==> src/rtl/swicth_conf_pkg.sv <==
// swicth_conf_pkg: command encodings and configuration-bus field layout
package swicth_conf_pkg;
  typedef enum logic [2:0] {
    CMD_NOP      = 3'd0,
    CMD_SET_MAX  = 3'd1,
    CMD_SET_LOOP = 3'd2,
    CMD_WRITE    = 3'd3,
    CMD_SET_EN   = 3'd4,
    CMD_RESTART  = 3'd5
  } cmd_e;
  localparam int F_CMD_LSB  = 0;
  localparam int F_CMD_W    = 3;
  localparam int F_SWID_LSB = 3;
  localparam int F_SWID_W   = 16;
  localparam int F_THR_LSB  = 19;
  localparam int F_ADDR_LSB = 27;
  localparam int F_DATA_LSB = 35;
endpackage

==> src/rtl/reg_pipe.sv <==
// reg_pipe: enabled register delay line with asynchronous reset
module reg_pipe #(
  parameter int W     = 1,
  parameter int DEPTH = 1
) (
  input  logic         clk,
  input  logic         rst,
  input  logic         en_i,
  input  logic [W-1:0] d_i,
  output logic [W-1:0] q_o
);
  logic [DEPTH-1:0][W-1:0] q;
  // Shifting the concatenation drops the oldest stage and works for DEPTH == 1
  always_ff @(posedge clk or posedge rst)
    if (rst) q <= '0;
    else if (en_i) q <= (DEPTH*W)'({q, d_i});
  assign q_o = q[DEPTH-1];
endmodule

==> src/rtl/swicth_conf_pc.sv <==
// swicth_conf_pc: one thread's looping PC with its max/loop bounds and restart
module swicth_conf_pc #(
  parameter int PC_W = 1
) (
  input  logic            clk,
  input  logic            rst,
  input  logic            restart_i,
  input  logic            adv_i,
  input  logic            set_max_i,
  input  logic            set_loop_i,
  input  logic [PC_W-1:0] addr_i,
  output logic [PC_W-1:0] pc_o
);
  logic [PC_W-1:0] pc_d, pc_q, max_d, max_q, loop_d, loop_q;
  always_comb begin
    pc_d   = restart_i ? '0 : !adv_i ? pc_q : pc_q >= max_q ? loop_q : pc_q + 1'b1;
    max_d  = set_max_i ? addr_i : max_q;
    loop_d = set_loop_i ? addr_i : loop_q;
  end
  always_ff @(posedge clk or posedge rst)
    if (rst) begin
      pc_q   <= '0;
      max_q  <= '0;
      loop_q <= '0;
    end else begin
      pc_q   <= pc_d;
      max_q  <= max_d;
      loop_q <= loop_d;
    end
  assign pc_o = pc_q;
endmodule

==> src/rtl/sync_ram.sv <==
// sync_ram: simple dual-port RAM, synchronous read returning old data on a same-address write
module sync_ram #(
  parameter int AW = 1,
  parameter int DW = 1
) (
  input  logic          clk,
  input  logic          we_i,
  input  logic [AW-1:0] waddr_i,
  input  logic [DW-1:0] wdata_i,
  input  logic          re_i,
  input  logic [AW-1:0] raddr_i,
  output logic [DW-1:0] rdata_o
);
  logic [DW-1:0] mem [2**AW];
  always_ff @(posedge clk) begin
    if (we_i) mem[waddr_i] <= wdata_i;
    if (re_i) rdata_o <= mem[raddr_i];
  end
endmodule

==> src/rtl/swicth_conf_control_mt.sv <==
// swicth_conf_control_mt: multi-thread switch configuration store with round-robin thread/PC
// sequencing and an aligned word/valid/thread-id output pipeline
module swicth_conf_control_mt
  import swicth_conf_pkg::*;
#(
  parameter int SWICTH_NUMBER = 0,
  parameter int STAGE         = 1,
  parameter int CONF_WIDTH    = 24,
  parameter int NUM_THREADS   = 8,
  parameter int PC_DEPTH      = 2,
  localparam int TID_W        = $clog2(NUM_THREADS),
  localparam int PC_W         = $clog2(PC_DEPTH)
) (
  input  logic                  clk,
  input  logic                  rst,
  input  logic                  en_pc_net,
  input  logic [63:0]           conf_bus_in,
  output logic [CONF_WIDTH-1:0] swicth_conf_out,
  output logic                  swicth_conf_valid,
  output logic [TID_W-1:0]      swicth_thread_out
);
  logic [2:0]                       cmd;
  logic                             hit, restart, rd_vld_q, unused_bus;
  logic [TID_W-1:0]                 thr, tidx_d, tidx_q, rd_tid_q;
  logic [PC_W-1:0]                  addr;
  logic [CONF_WIDTH-1:0]            data, rdata, rd_conf;
  logic [NUM_THREADS-1:0]           thr_en_d, thr_en_q;
  logic [NUM_THREADS-1:0][PC_W-1:0] pc;
  assign cmd        = conf_bus_in[F_CMD_LSB +: F_CMD_W];
  assign hit        = conf_bus_in[F_SWID_LSB +: F_SWID_W] == F_SWID_W'(SWICTH_NUMBER);
  assign thr        = conf_bus_in[F_THR_LSB +: TID_W];
  assign addr       = conf_bus_in[F_ADDR_LSB +: PC_W];
  assign data       = conf_bus_in[F_DATA_LSB +: CONF_WIDTH];
  assign restart    = hit && cmd == CMD_RESTART;
  assign unused_bus = ^conf_bus_in;
  always_comb begin
    tidx_d   = restart ? '0 : !en_pc_net ? tidx_q : tidx_q == TID_W'(NUM_THREADS-1) ? '0 : tidx_q + 1'b1;
    thr_en_d = thr_en_q;
    if (hit && cmd == CMD_SET_EN) thr_en_d[thr] = data[0];
  end
  // Read stage: thread id and enable captured alongside the synchronous RAM read
  always_ff @(posedge clk or posedge rst)
    if (rst) begin
      tidx_q   <= '0;
      thr_en_q <= '1;
      rd_tid_q <= '0;
      rd_vld_q <= 1'b0;
    end else begin
      tidx_q   <= tidx_d;
      thr_en_q <= thr_en_d;
      if (en_pc_net) begin
        rd_tid_q <= tidx_q;
        rd_vld_q <= thr_en_q[tidx_q];
      end
    end
  for (genvar t = 0; t < NUM_THREADS; t++) begin : g_thr
    logic sel;
    assign sel = hit && thr == TID_W'(t);
    swicth_conf_pc #(.PC_W(PC_W)) u_pc (
      .clk       (clk),
      .rst       (rst),
      .restart_i (restart),
      .adv_i     (en_pc_net && tidx_q == TID_W'(t) && thr_en_q[t]),
      .set_max_i (sel && cmd == CMD_SET_MAX),
      .set_loop_i(sel && cmd == CMD_SET_LOOP),
      .addr_i    (addr),
      .pc_o      (pc[t])
    );
  end
  sync_ram #(.AW(TID_W+PC_W), .DW(CONF_WIDTH)) u_mem (
    .clk    (clk),
    .we_i   (hit && cmd == CMD_WRITE),
    .waddr_i({thr, addr}),
    .wdata_i(data),
    .re_i   (en_pc_net),
    .raddr_i({tidx_q, pc[tidx_q]}),
    .rdata_o(rdata)
  );
  assign rd_conf = rd_vld_q ? rdata : '0;
  reg_pipe #(.W(CONF_WIDTH+1+TID_W), .DEPTH(STAGE+3)) u_pipe (
    .clk (clk),
    .rst (rst),
    .en_i(en_pc_net),
    .d_i ({rd_conf, rd_vld_q, rd_tid_q}),
    .q_o ({swicth_conf_out, swicth_conf_valid, swicth_thread_out})
  );
endmodule
==> config.mk <==
export PLATFORM = ihp-sg13g2
export DESIGN_NAME = swicth_conf_control_mt
export DESIGN_NICKNAME = d
export VERILOG_FILES = /design/src/rtl/swicth_conf_pkg.sv /design/src/rtl/reg_pipe.sv /design/src/rtl/swicth_conf_pc.sv /design/src/rtl/sync_ram.sv /design/src/rtl/swicth_conf_control_mt.sv
export SDC_FILE = /design/constraint.sdc
export NUM_CORES = 1
export LEC_CHECK = 0
export ABC_AREA = 1
export BUFFER_PORTS_ARGS = -buffer_cell sg13g2_buf_1
export CAP_MARGIN = 20
export CORE_ASPECT_RATIO = 2
export CORE_MARGIN = 22
export CORE_UTILIZATION = 51
export DETAILED_ROUTE_END_ITERATION = 8
export PLACE_DENSITY = 0.79
export SYNTH_ARGS = -nofsm -noshare
export SYNTH_HDL_FRONTEND = slang
export SYNTH_SLANG_ARGS = --single-unit
export TNS_END_PERCENT = 30
==> constraint.sdc <==
create_clock -name clk -period 2.95 [get_ports clk]
set_input_delay 0 -clock clk [delete_from_list [all_inputs] [get_ports clk]]
set_output_delay 0 -clock clk [all_outputs]
set_load 0.005 [all_outputs]
==> impl_metrics.json, run 1 <==
{
  "route.detailed.drc": 0,
  "h-tree-depth": 4,
  "dp_hpwl_mm": 85.2,
  "r2r_end": "u_mem.rdata_o[17]$_DFFE_PP_",
  "path_max_fanout": 8,
  "worstPathRequired_ns": 3.15,
  "io_pins": 95,
  "r2r-start": "tidx_q[1]$_DFFE_PP0P_",
  "wl_metal3_mm": 41.9,
  "status": "finished, violations left",
  "critPathLaunch": "tidx_q[1]$_DFFE_PP0P_",
  "finalSetupViolCount": 0,
  "crit_end": "u_mem.rdata_o[17]$_DFFE_PP_",
  "die_h_um": 508,
  "cts_resized": 0,
  "setup_tns_ns": 0,
  "worst_pin_slew_ns": 0.558,
  "fin_crit_ns": 2.24,
  "fillerInstances": 5717,
  "syn_area_um2": 55000,
  "gp_congestion": 0.488,
  "vias_per_cell": 6.04,
  "mostFrequentLayoutCell": "nand2_2",
  "reg2reg_depth": 12,
  "diodes": 0,
  "cts_buffer_depth": 3,
  "drtAntennaViolNets": 0,
  "hold_class": "primary input to register",
  "fin_hold_ws_ns": 0.0693,
  "synth_seq_cells": 559,
  "synth_warnings": 1,
  "clock_latency_ns": 0.33,
  "grt_pass1_wl_mm": 171,
  "cts_tree": "built",
  "tap_cells": 0,
  "violations": "fanout limit",
  "period_share_pct": 75.9,
  "rows": 122,
  "top_layer": "Metal5",
  "grt_usage_pct": 10.6,
  "num_vias": 23900,
  "critPathArrivalTime_ns": 2.44,
  "ys_seq_area_share_pct": 49.8,
  "p_leak_nw": 3250,
  "wl_mm": 113,
  "avgSynthCellArea_um2": 16.8,
  "cp-start-kind": "register",
  "peakVddDrop_mv": 11.1,
  "drt_iter0_drc": 1789,
  "grt.overflow.total": 0,
  "end_kind": "register",
  "synth.distinct_cells": 26,
  "mostFrequentLayoutCells": "nand2_2 (671), nand2_1 (606), dfrbpq_1 (559)",
  "grt_max_degree": 17,
  "finalHoldViolCount": 0,
  "fp.dieW_um": 276,
  "cts.clk_slew.worst_paths_ns": 0.02,
  "grt_pass1_vias": 22900,
  "dieArea_um2": 140000,
  "syn_inst": 3272,
  "fanout_violations": 1,
  "antenna_found_initial": 0,
  "p_total_w": 0.0209,
  "rsz0062_at_grt": "no",
  "initial_utilization_pct": 51.5,
  "powerDensity_nw_per_um2": 344,
  "timing.fmax_mhz": 447,
  "maxSlewHeadroom_pct": 77.7,
  "io_buffers": 77,
  "drive_gt1_share_pct": 20.6,
  "setup_ws_ns": 0.712,
  "cts_setup_buffers": 0,
  "multiInputGateArea_um2": 21500,
  "regArea_um2": 27400,
  "synth_ff_type": "dfrbpq_1",
  "cts_root_buffer": "buf_16",
  "cts_hold_buf": 29,
  "criticalPathCategory": "register to register",
  "cap_viol_max_count": 0,
  "area_delta_synth_final_pct": 10.3,
  "fin_nets": 4020,
  "drt-pass1-iter-count": 5,
  "cts_sinks": 559,
  "final.setup_skew_ns": 0.00663,
  "rrSetupSlack_ns": 0.71,
  "core_um2": 107000,
  "wl_metal2_mm": 61.4,
  "dr_wl_metal4_mm": 9.82,
  "finalMaxSlewViolations": 0,
  "preCtsSetupSlack_ns": 0.787,
  "detail_route.wl_per_cell_um": 28.6,
  "numCtsBuffers": 87
}
-- power breakdown --
| group | switching, W | internal (W) | total [W] |
|---|---|---|---|
| Sequential | 0.000177 | 0.0110 | 0.0111 |
| Combinational | 0.00184 | 0.000768 | 0.00261 |
| Clock | 0.00236 | 0.00477 | 0.00713 |
| Total | 0.00438 | 0.0165 | 0.0209 |
-- Yosys cell counts, types with 52 or more instances --
cell type / number / area [µm²]
o21ai_1: 85 / 771
buf_8: 65 / 1530
a22oi_1: 57 / 618
buf_2: 88 / 798
nand3_1: 469 / 4250
dfrbpq_1: 559 / 27400
nor2_1: 80 / 581
nand2_1: 606 / 4400
nand2_2: 671 / 7300
inv_1: 87 / 474
nor2b_1: 150 / 1360
buf_16: 52 / 2360
a21oi_1: 70 / 635
buf_1: 94 / 682
-- metrics by stage --
step / std cells / cell area (µm²) / util (%)
after floorplan: 3679 / 58000 / -
after global placement: 3835 / 55800 / 52.2
after detailed placement: 3835 / 55800 / 52.2
after CTS: 3962 / 60700 / 56.8
after global routing: 3962 / 60700 / 56.8
final: 3962 / 60700 / 56.8
-- how the worst min path moves through the flow --
stage / start / end / slack, ns / cells after the start
floorplan: u_pipe.q_o[3]$_DFFE_PP0P_ / swicth_conf_valid / 0.16 / 0
global route: conf_bus_in[21] / thr_en_q[1]$_DFFE_PP1P_ / 0.03 / 5
finish: conf_bus_in[21] / thr_en_q[1]$_DFFE_PP1P_ / 0.07 / 5
global placement: conf_bus_in[42] / u_mem.mem[3][7]$_DFFE_PP_ / 0.20 / 3
detailed placement: conf_bus_in[42] / u_mem.mem[3][7]$_DFFE_PP_ / 0.20 / 3
CTS: conf_bus_in[21] / thr_en_q[1]$_DFFE_PP1P_ / 0.002 / 5
-- state kept, by name (all words and copies together) (netlist names), 8 cells and up --
| name | cells |
|---|---|
| g_thr.u_pc.loop_q | 8 |
| g_thr.u_pc.max_q | 8 |
| thr_en_q | 8 |
| g_thr.u_pc.pc_o | 8 |
| u_pipe.q | 84 |
| u_pipe.q_o | 28 |
| u_mem.mem | 384 |
| u_mem.rdata_o | 24 |
-- cells by family after synthesis --
kind of cell,Yosys count,synth area share (%)
AOI/OAI and AO/OA,213,3.70
buffers and inverters,408,11.2
DFF,559,49.8
muxes,46,1.52
other,1,0.0132
and+or+nand+nor,2045,33.8
-- worst max-delay path, cell delays in order, from the launching register on --
cell and delay [ns]:
dfrbpq_1 0.29, buf_1 0.25, buf_1 0.19, nand2_1 0.42, buf_1 0.30, buf_1 0.13
nor2b_1 0.08, nor2_1 0.06, nand2_1 0.04, nand2_1 0.09, nand2_1 0.06, nand3_1 0.15
nand2_1 0.06
-- metal layers --
| layer | up-vias | GRT usage (%) |
|---|---|---|
| Metal5 | - | 0 |
| Metal4 | 25 | 1.20 |
| Metal3 | 1088 | 13.9 |
| Metal2 | 10900 | 29.0 |
| Metal1 | 11900 | - |
-- final cells by class --
| type | count | area share (%) |
|---|---|---|
| Multi-Input combinational cell | 2304 | 35.4 |
| Clock inverter | 1 | 0.00897 |
| Clock buffer | 97 | 7.25 |
| Timing Repair Buffer | 503 | 6.55 |
| Tie cell | 408 | 4.88 |
| Sequential cell | 559 | 45.1 |
| Inverter | 90 | 0.822 |
No activity file was read; power rests on OpenSTA's default activity.
==> run 2: changes to the inputs <==
Settings changed: ABC_AREA 1 to 0, PLACE_DENSITY 0.79 to 0.78.
Clock period 2.95 ns to 2.1 ns, I/O delays scaled along.
==> run 2 against run 1 <==
The flow still finishes with violations (fanout limit). Final area shrank 9.9%. Combinational power grew 90%. Wire length decreased by 25%. Clock skew grew 0.0093 ns.
==> impl_metrics.json, run 2 <==
{
  "setup_tns_ns": 0,
  "drt_iter0_drc": 1052,
  "area_delta_synth_final_pct": 16.2,
  "grt_pass1_wl_mm": 128,
  "largest_register_ffs": 384,
  "synth_seq_cells": 559,
  "fin_hold_ws_ns": 0.0612,
  "worst_pin_slew_ns": 0.509,
  "cts.clk_slew.worst_paths_ns": 0.02,
  "mostFrequentLayoutCells": "mux2_1 (560), dfrbpq_1 (559), tiehi (408)",
  "synth_ff_type": "dfrbpq_1",
  "violations": "fanout limit",
  "criticalPathCategory": "register to register",
  "crit_slowest_cell": "buf_1",
  "h-tree-depth": 4,
  "fin_nets": 2588,
  "mostFrequentLayoutCell": "mux2_1",
  "finalMaxSlewViolations": 0,
  "worstPathRequired_ns": 2.29,
  "wl_mm": 85.0,
  "synth_area_leaders": "dfrbpq_1 (58%), mux2_1 (22%), mux4_1 (4.9%)",
  "drtAntennaViolNets": 0,
  "cts_sinks": 559,
  "cts_tree": "built",
  "synth.largest_area_cell": "dfrbpq_1",
  "hold_class": "primary input to register",
  "syn_inst": 1887,
  "fp.dieW_um": 259,
  "die_h_um": 473,
  "critPathLaunch": "tidx_q[1]$_DFFE_PP0P_",
  "grt_pass1_vias": 16700,
  "finalSetupViolCount": 0,
  "core_um2": 91600,
  "setup_ws_ns": 0.237,
  "fillerInstances": 4319,
  "clock_latency_ns": 0.33,
  "crit_chain": "buf_2 > buf_1 > buf_1 > mux2_1 > mux4_1 > nand3_1 > nand3_1",
  "initial_utilization_pct": 51.3,
  "timing.fmax_mhz": 537,
  "powerDensity_nw_per_um2": 560,
  "rsz0062_at_grt": "no",
  "final_util_pct": 59.7,
  "fin_crit_ns": 1.86,
  "cts_root_buffer": "buf_16",
  "final.setup_skew_ns": 0.0159,
  "hold_start": "conf_bus_in[47]",
  "grt_usage_pct": 9.21,
  "synth_warnings": 1,
  "finalHoldViolCount": 0,
  "detail_route.wl_per_cell_um": 33.6,
  "syn_area_um2": 47000,
  "preCtsSetupSlack_ns": 0.221,
  "path_max_fanout": 8,
  "cts_setup_buffers": 0,
  "end_kind": "register",
  "io_pins": 95,
  "grt.overflow.total": 0,
  "yosysMostFrequentCell": "mux2_1",
  "status": "finished, violations left",
  "vias_per_cell": 6.35,
  "antenna_found_initial": 0,
  "cts_resized": 0,
  "cp-start-kind": "register",
  "top_register": "u_mem.mem",
  "placed_cells": 2404,
  "fanout_violations": 1,
  "synth_top_area_share_pct": 58.2,
  "grt_max_degree": 17,
  "drt-pass1-iter-count": 5,
  "numCtsBuffers": 87,
  "rows": 113,
  "num_vias": 16100,
  "ys_seq_area_share_pct": 58.2,
  "route.detailed.drc": 0,
  "slowest_delay_ns": 0.31,
  "io_buffers": 77,
  "maxSlewHeadroom_pct": 79.7,
  "dieArea_um2": 123000,
  "fin_cells": 2530,
  "drive_gt1_share_pct": 6.60,
  "r2r-start": "tidx_q[1]$_DFFE_PP0P_",
  "p_leak_nw": 2710,
  "dp_hpwl_mm": 63.8,
  "avgSynthCellArea_um2": 24.9,
  "gp_congestion": 0.471,
  "cts_hold_buf": 27,
  "peakVddDrop_mv": 6.80,
  "synth_common_cells": "mux2_1 (560), dfrbpq_1 (559), buf_1 (126)",
  "tap_cells": 0,
  "diodes": 0,
  "critPathArrivalTime_ns": 2.05,
  "cts_buffer_depth": 3,
  "cap_viol_max_count": 0,
  "synth.distinct_cells": 37,
  "period_share_pct": 88.7
}
[run 2: changes by cell type after synthesis, sizes merged, moves of 61 or more]
cell and delta:
buf -105, nand2 -1234, mux4 +61, mux2 +514, nand3 -437, nor2b -139
[run 2: worst paths after layout]
path / slack, ns / to / depth (start not counted)
max: 0.24 / u_mem.rdata_o[8]$_DFFE_PP_ / 7
min: 0.06 / u_mem.mem[2][12]$_DFFE_PP_ / 3
max reg2reg: 0.24 / u_mem.rdata_o[8]$_DFFE_PP_ / 7
min reg2reg: 0.29 / rd_vld_q$_DFFE_PP0P_ / 2
max in group asynchronous: 1.41 / u_pipe.q_o[11]$_DFFE_PP0P_ / 5
min in group asynchronous: 0.15 / u_pipe.q[82]$_DFFE_PP0P_ / 3
[run 2: through the flow]
| stage | area [µm²] | total power [W] |
|---|---|---|
| floorplan | 50000 | 0.0194 |
| global placement | 49800 | 0.0207 |
| detailed placement | 49800 | 0.0207 |
| CTS | 54700 | 0.0306 |
| global route | 54700 | 0.0315 |
| finish | 54700 | 0.0306 |
[run 2: power breakdown]
group	internal (W)	switching [W]
Clock	0.00670	0.00323
Combinational	0.00254	0.00244
Sequential	0.0154	0.000307
[run 2: cell type report]
| class | count | area, µm² | share of cell area, % |
|---|---|---|---|
| Clock buffer | 97 | 4400 | 8.05 |
| Clock inverter | 1 | 5.44 | 0.00996 |
| Inverter | 42 | 230 | 0.421 |
| Multi-Input combinational cell | 1072 | 16600 | 30.4 |
| Sequential cell | 559 | 27400 | 50.1 |
| Tie cell | 408 | 2960 | 5.42 |
| Timing Repair Buffer | 351 | 3080 | 5.63 |
[run 2: cell families (layout without fill, tap and decap cells)]
group | count (synthesis) | count (layout) | share of synthesized area (%)
xor gates and xnor gates | 3 | 3 | 0.0926
other | 1 | 408 | 0.0154
buffers and inverters | 255 | 491 | 6.43
AOI/OAI and AO/OA | 128 | 128 | 2.64
DFF | 559 | 559 | 58.2
muxes | 621 | 621 | 26.5
and+or+nand+nor | 320 | 320 | 6.06
[run 2: metal layers]
layer / vias to the layer above / wire length (µm) / global-route usage [%]
Metal1: 8039 / - / -
Metal2: 7601 / 50500 / 26.2
Metal3: 419 / 30700 / 11.7
Metal4: 0 / 3730 / 0.441
Metal5: - / 0 / 0
[run 2: worst max-delay path, delay by kind of cell, from the launching register on]
family                 cells  cell delay [ns]
buffers and inverters      3             0.81
flip-flops                 1             0.30
multiplexers               2             0.46
AND/OR/NAND/NOR            2             0.16
==> run 3: changes to the inputs <==
Settings changed: ABC_AREA 0 to 1, PLACE_DENSITY 0.78 to 0.77.
==> run 3 against run 2 <==
The flow still finishes with violations (fanout limit). Global-route usage increased by 1.5 points. Die area up 15%. Non-clock buffer count grew 189. Utilization decreased by 2.3 points. Clock skew fell by 0.0039 ns. First-iteration DRC count is 66% higher. Sequential share of layout area shrank 5.4 points. Fmax rose by 2.5%. Critical path depth is 4 higher. Count of clock-buffer cells in the layout unchanged.
==> impl_metrics.json, run 3 (synthesized netlist as in run 1, its figures left out) <==
{
  "dr_wl_metal4_mm": 9.60,
  "timing.fmax_mhz": 550,
  "peakVddDrop_mv": 17.7,
  "cts_tree": "built",
  "numCtsBuffers": 87,
  "period_share_pct": 86.5,
  "cap_viol_max_count": 0,
  "largest_register_ffs": 384,
  "setup_ws_ns": 0.283,
  "top_register": "u_mem.mem",
  "drt_iter0_drc": 1750,
  "mostFrequentLayoutCells": "nand2_2 (671), nand2_1 (606), dfrbpq_1 (559)",
  "powerDensity_nw_per_um2": 481,
  "reg2reg_depth": 11,
  "mostFrequentLayoutCell": "nand2_2",
  "status": "finished, violations left",
  "wl_metal3_mm": 42.3,
  "io_buffers": 77,
  "grt_max_degree": 17,
  "dpl_cell_area_um2": 56500,
  "violations": "fanout limit",
  "antenna_found_initial": 0,
  "dieArea_um2": 140000,
  "grt_pass1_vias": 22700,
  "hold_depth": 5,
  "fp.dieW_um": 276,
  "fin_nets": 4057,
  "core_um2": 107000,
  "cts.clk_slew.worst_paths_ns": 0.03,
  "cts_root_buffer": "buf_16",
  "worstPathRequired_ns": 2.31,
  "vias_per_cell": 6.02,
  "area_delta_synth_final_pct": 11.5,
  "worst_pin_slew_ns": 0.542,
  "die_h_um": 508,
  "final_cell_area_um2": 61400,
  "num_vias": 24100,
  "grt_pass1_wl_mm": 172,
  "final_util_pct": 57.4,
  "fanout_violations": 1,
  "cts_buffer_depth": 3,
  "rsz0062_at_grt": "no",
  "gp_congestion": 0.486,
  "p_total_w": 0.0295,
  "critPathArrivalTime_ns": 2.03,
  "cts_hold_buf": 28,
  "tap_cells": 0,
  "detail_route.wl_per_cell_um": 28.8,
  "route.detailed.drc": 0,
  "fin_crit_ns": 1.82,
  "path_max_fanout": 8,
  "grt_usage_pct": 10.7,
  "drt-pass1-iter-count": 5,
  "wl_mm": 115,
  "diodes": 0,
  "cp-start-kind": "register",
  "io_pins": 95,
  "h-tree-depth": 4,
  "drive_gt1_share_pct": 22.2,
  "end_kind": "register",
  "finalSetupViolCount": 0,
  "cts_resized": 0,
  "wl_metal2_mm": 63.3,
  "final.setup_skew_ns": 0.0120,
  "finalHoldViolCount": 0,
  "criticalPathCategory": "register to register",
  "cts_sinks": 559,
  "dp_hpwl_mm": 87.1,
  "finalMaxSlewViolations": 0,
  "p_leak_nw": 3210,
  "cts_setup_buffers": 0,
  "initial_utilization_pct": 51.5,
  "drtAntennaViolNets": 0,
  "setup_tns_ns": 0,
  "maxSlewHeadroom_pct": 78.4,
  "grt.overflow.total": 0,
  "clock_latency_ns": 0.33,
  "rows": 122,
  "preCtsSetupSlack_ns": 0.320,
  "hold_class": "primary input to register"
}
run 3: changes by cell type in the layout (fill, tap and decap cells not counted), moves of 22 or more:
cell	change
nand3_1	+437
or2_1	-25
buf_4	+24
buf_2	+22
buf_1	+145
mux2_1	-514
nand2_2	+671
nand2_1	+563
mux4_1	-61
o21ai_1	+23
nor2b_1	+141
nand2b_1	-40
inv_1	+45
a21oi_1	+47
run 3: stage by stage:
step                cells  hold WS, ns
floorplan            3679        0.162
global placement     3873        0.190
detailed placement   3873        0.191
CTS                  3999       0.0249
global route         3999       0.0483
finish               3999        0.101
run 3: routing by layer:
layer   vias up  part of all wire (%)  GRT usage, %
Metal1    12000                     -             -
Metal2    11100                    55          29.7
Metal3     1032                    37          13.8
Metal4        7                   8.3          1.08
Metal5        -                 0.036             0
run 3: final cells by class:
cell class                 instances  area, µm²
fill                            5738      45600
sequential                       559      27400
multi-input combinational       2304      21500
timing repair buffer             540       4630
clock buffer                      97       4400
tie                              408       2960
inverter                          90        501
clock inverter                     1       5.44
run 3: worst paths after layout:
| path | slack [ns] | startpoint | end |
|---|---|---|---|
| worst max register to register | 0.28 | tidx_q[1]$_DFFE_PP0P_ | u_mem.rdata_o[8]$_DFFE_PP_ |
| worst min register to register | 0.28 | u_mem.mem[4][7]$_DFFE_PP_ | u_mem.mem[4][7]$_DFFE_PP_ |
| worst max-delay path | 0.28 | tidx_q[1]$_DFFE_PP0P_ | u_mem.rdata_o[8]$_DFFE_PP_ |
| worst min-delay path | 0.10 | conf_bus_in[20] | thr_en_q[1]$_DFFE_PP1P_ |
| max in group asynchronous | 1.38 | rst | u_pipe.q[49]$_DFFE_PP0P_ |
| min in group asynchronous | 0.13 | rst | u_pipe.q[18]$_DFFE_PP0P_ |
run 3: critical path, stage by stage, from the launching register on:
cell and delay, ns:
dfrbpq_1 0.29, buf_1 0.25, nor2_2 0.20, buf_4 0.19, buf_4 0.16, buf_1 0.16, a22oi_1 0.12, nand2_1 0.07
nand2_1 0.06, nand2_1 0.04, nand3_1 0.10, nand2_1 0.05
run 3: power breakdown:
group          total [W]  internal, W  switching, W
registers         0.0157       0.0154      0.000284
clock network     0.0100      0.00670       0.00330
logic            0.00380      0.00121       0.00259
total             0.0295       0.0233       0.00618
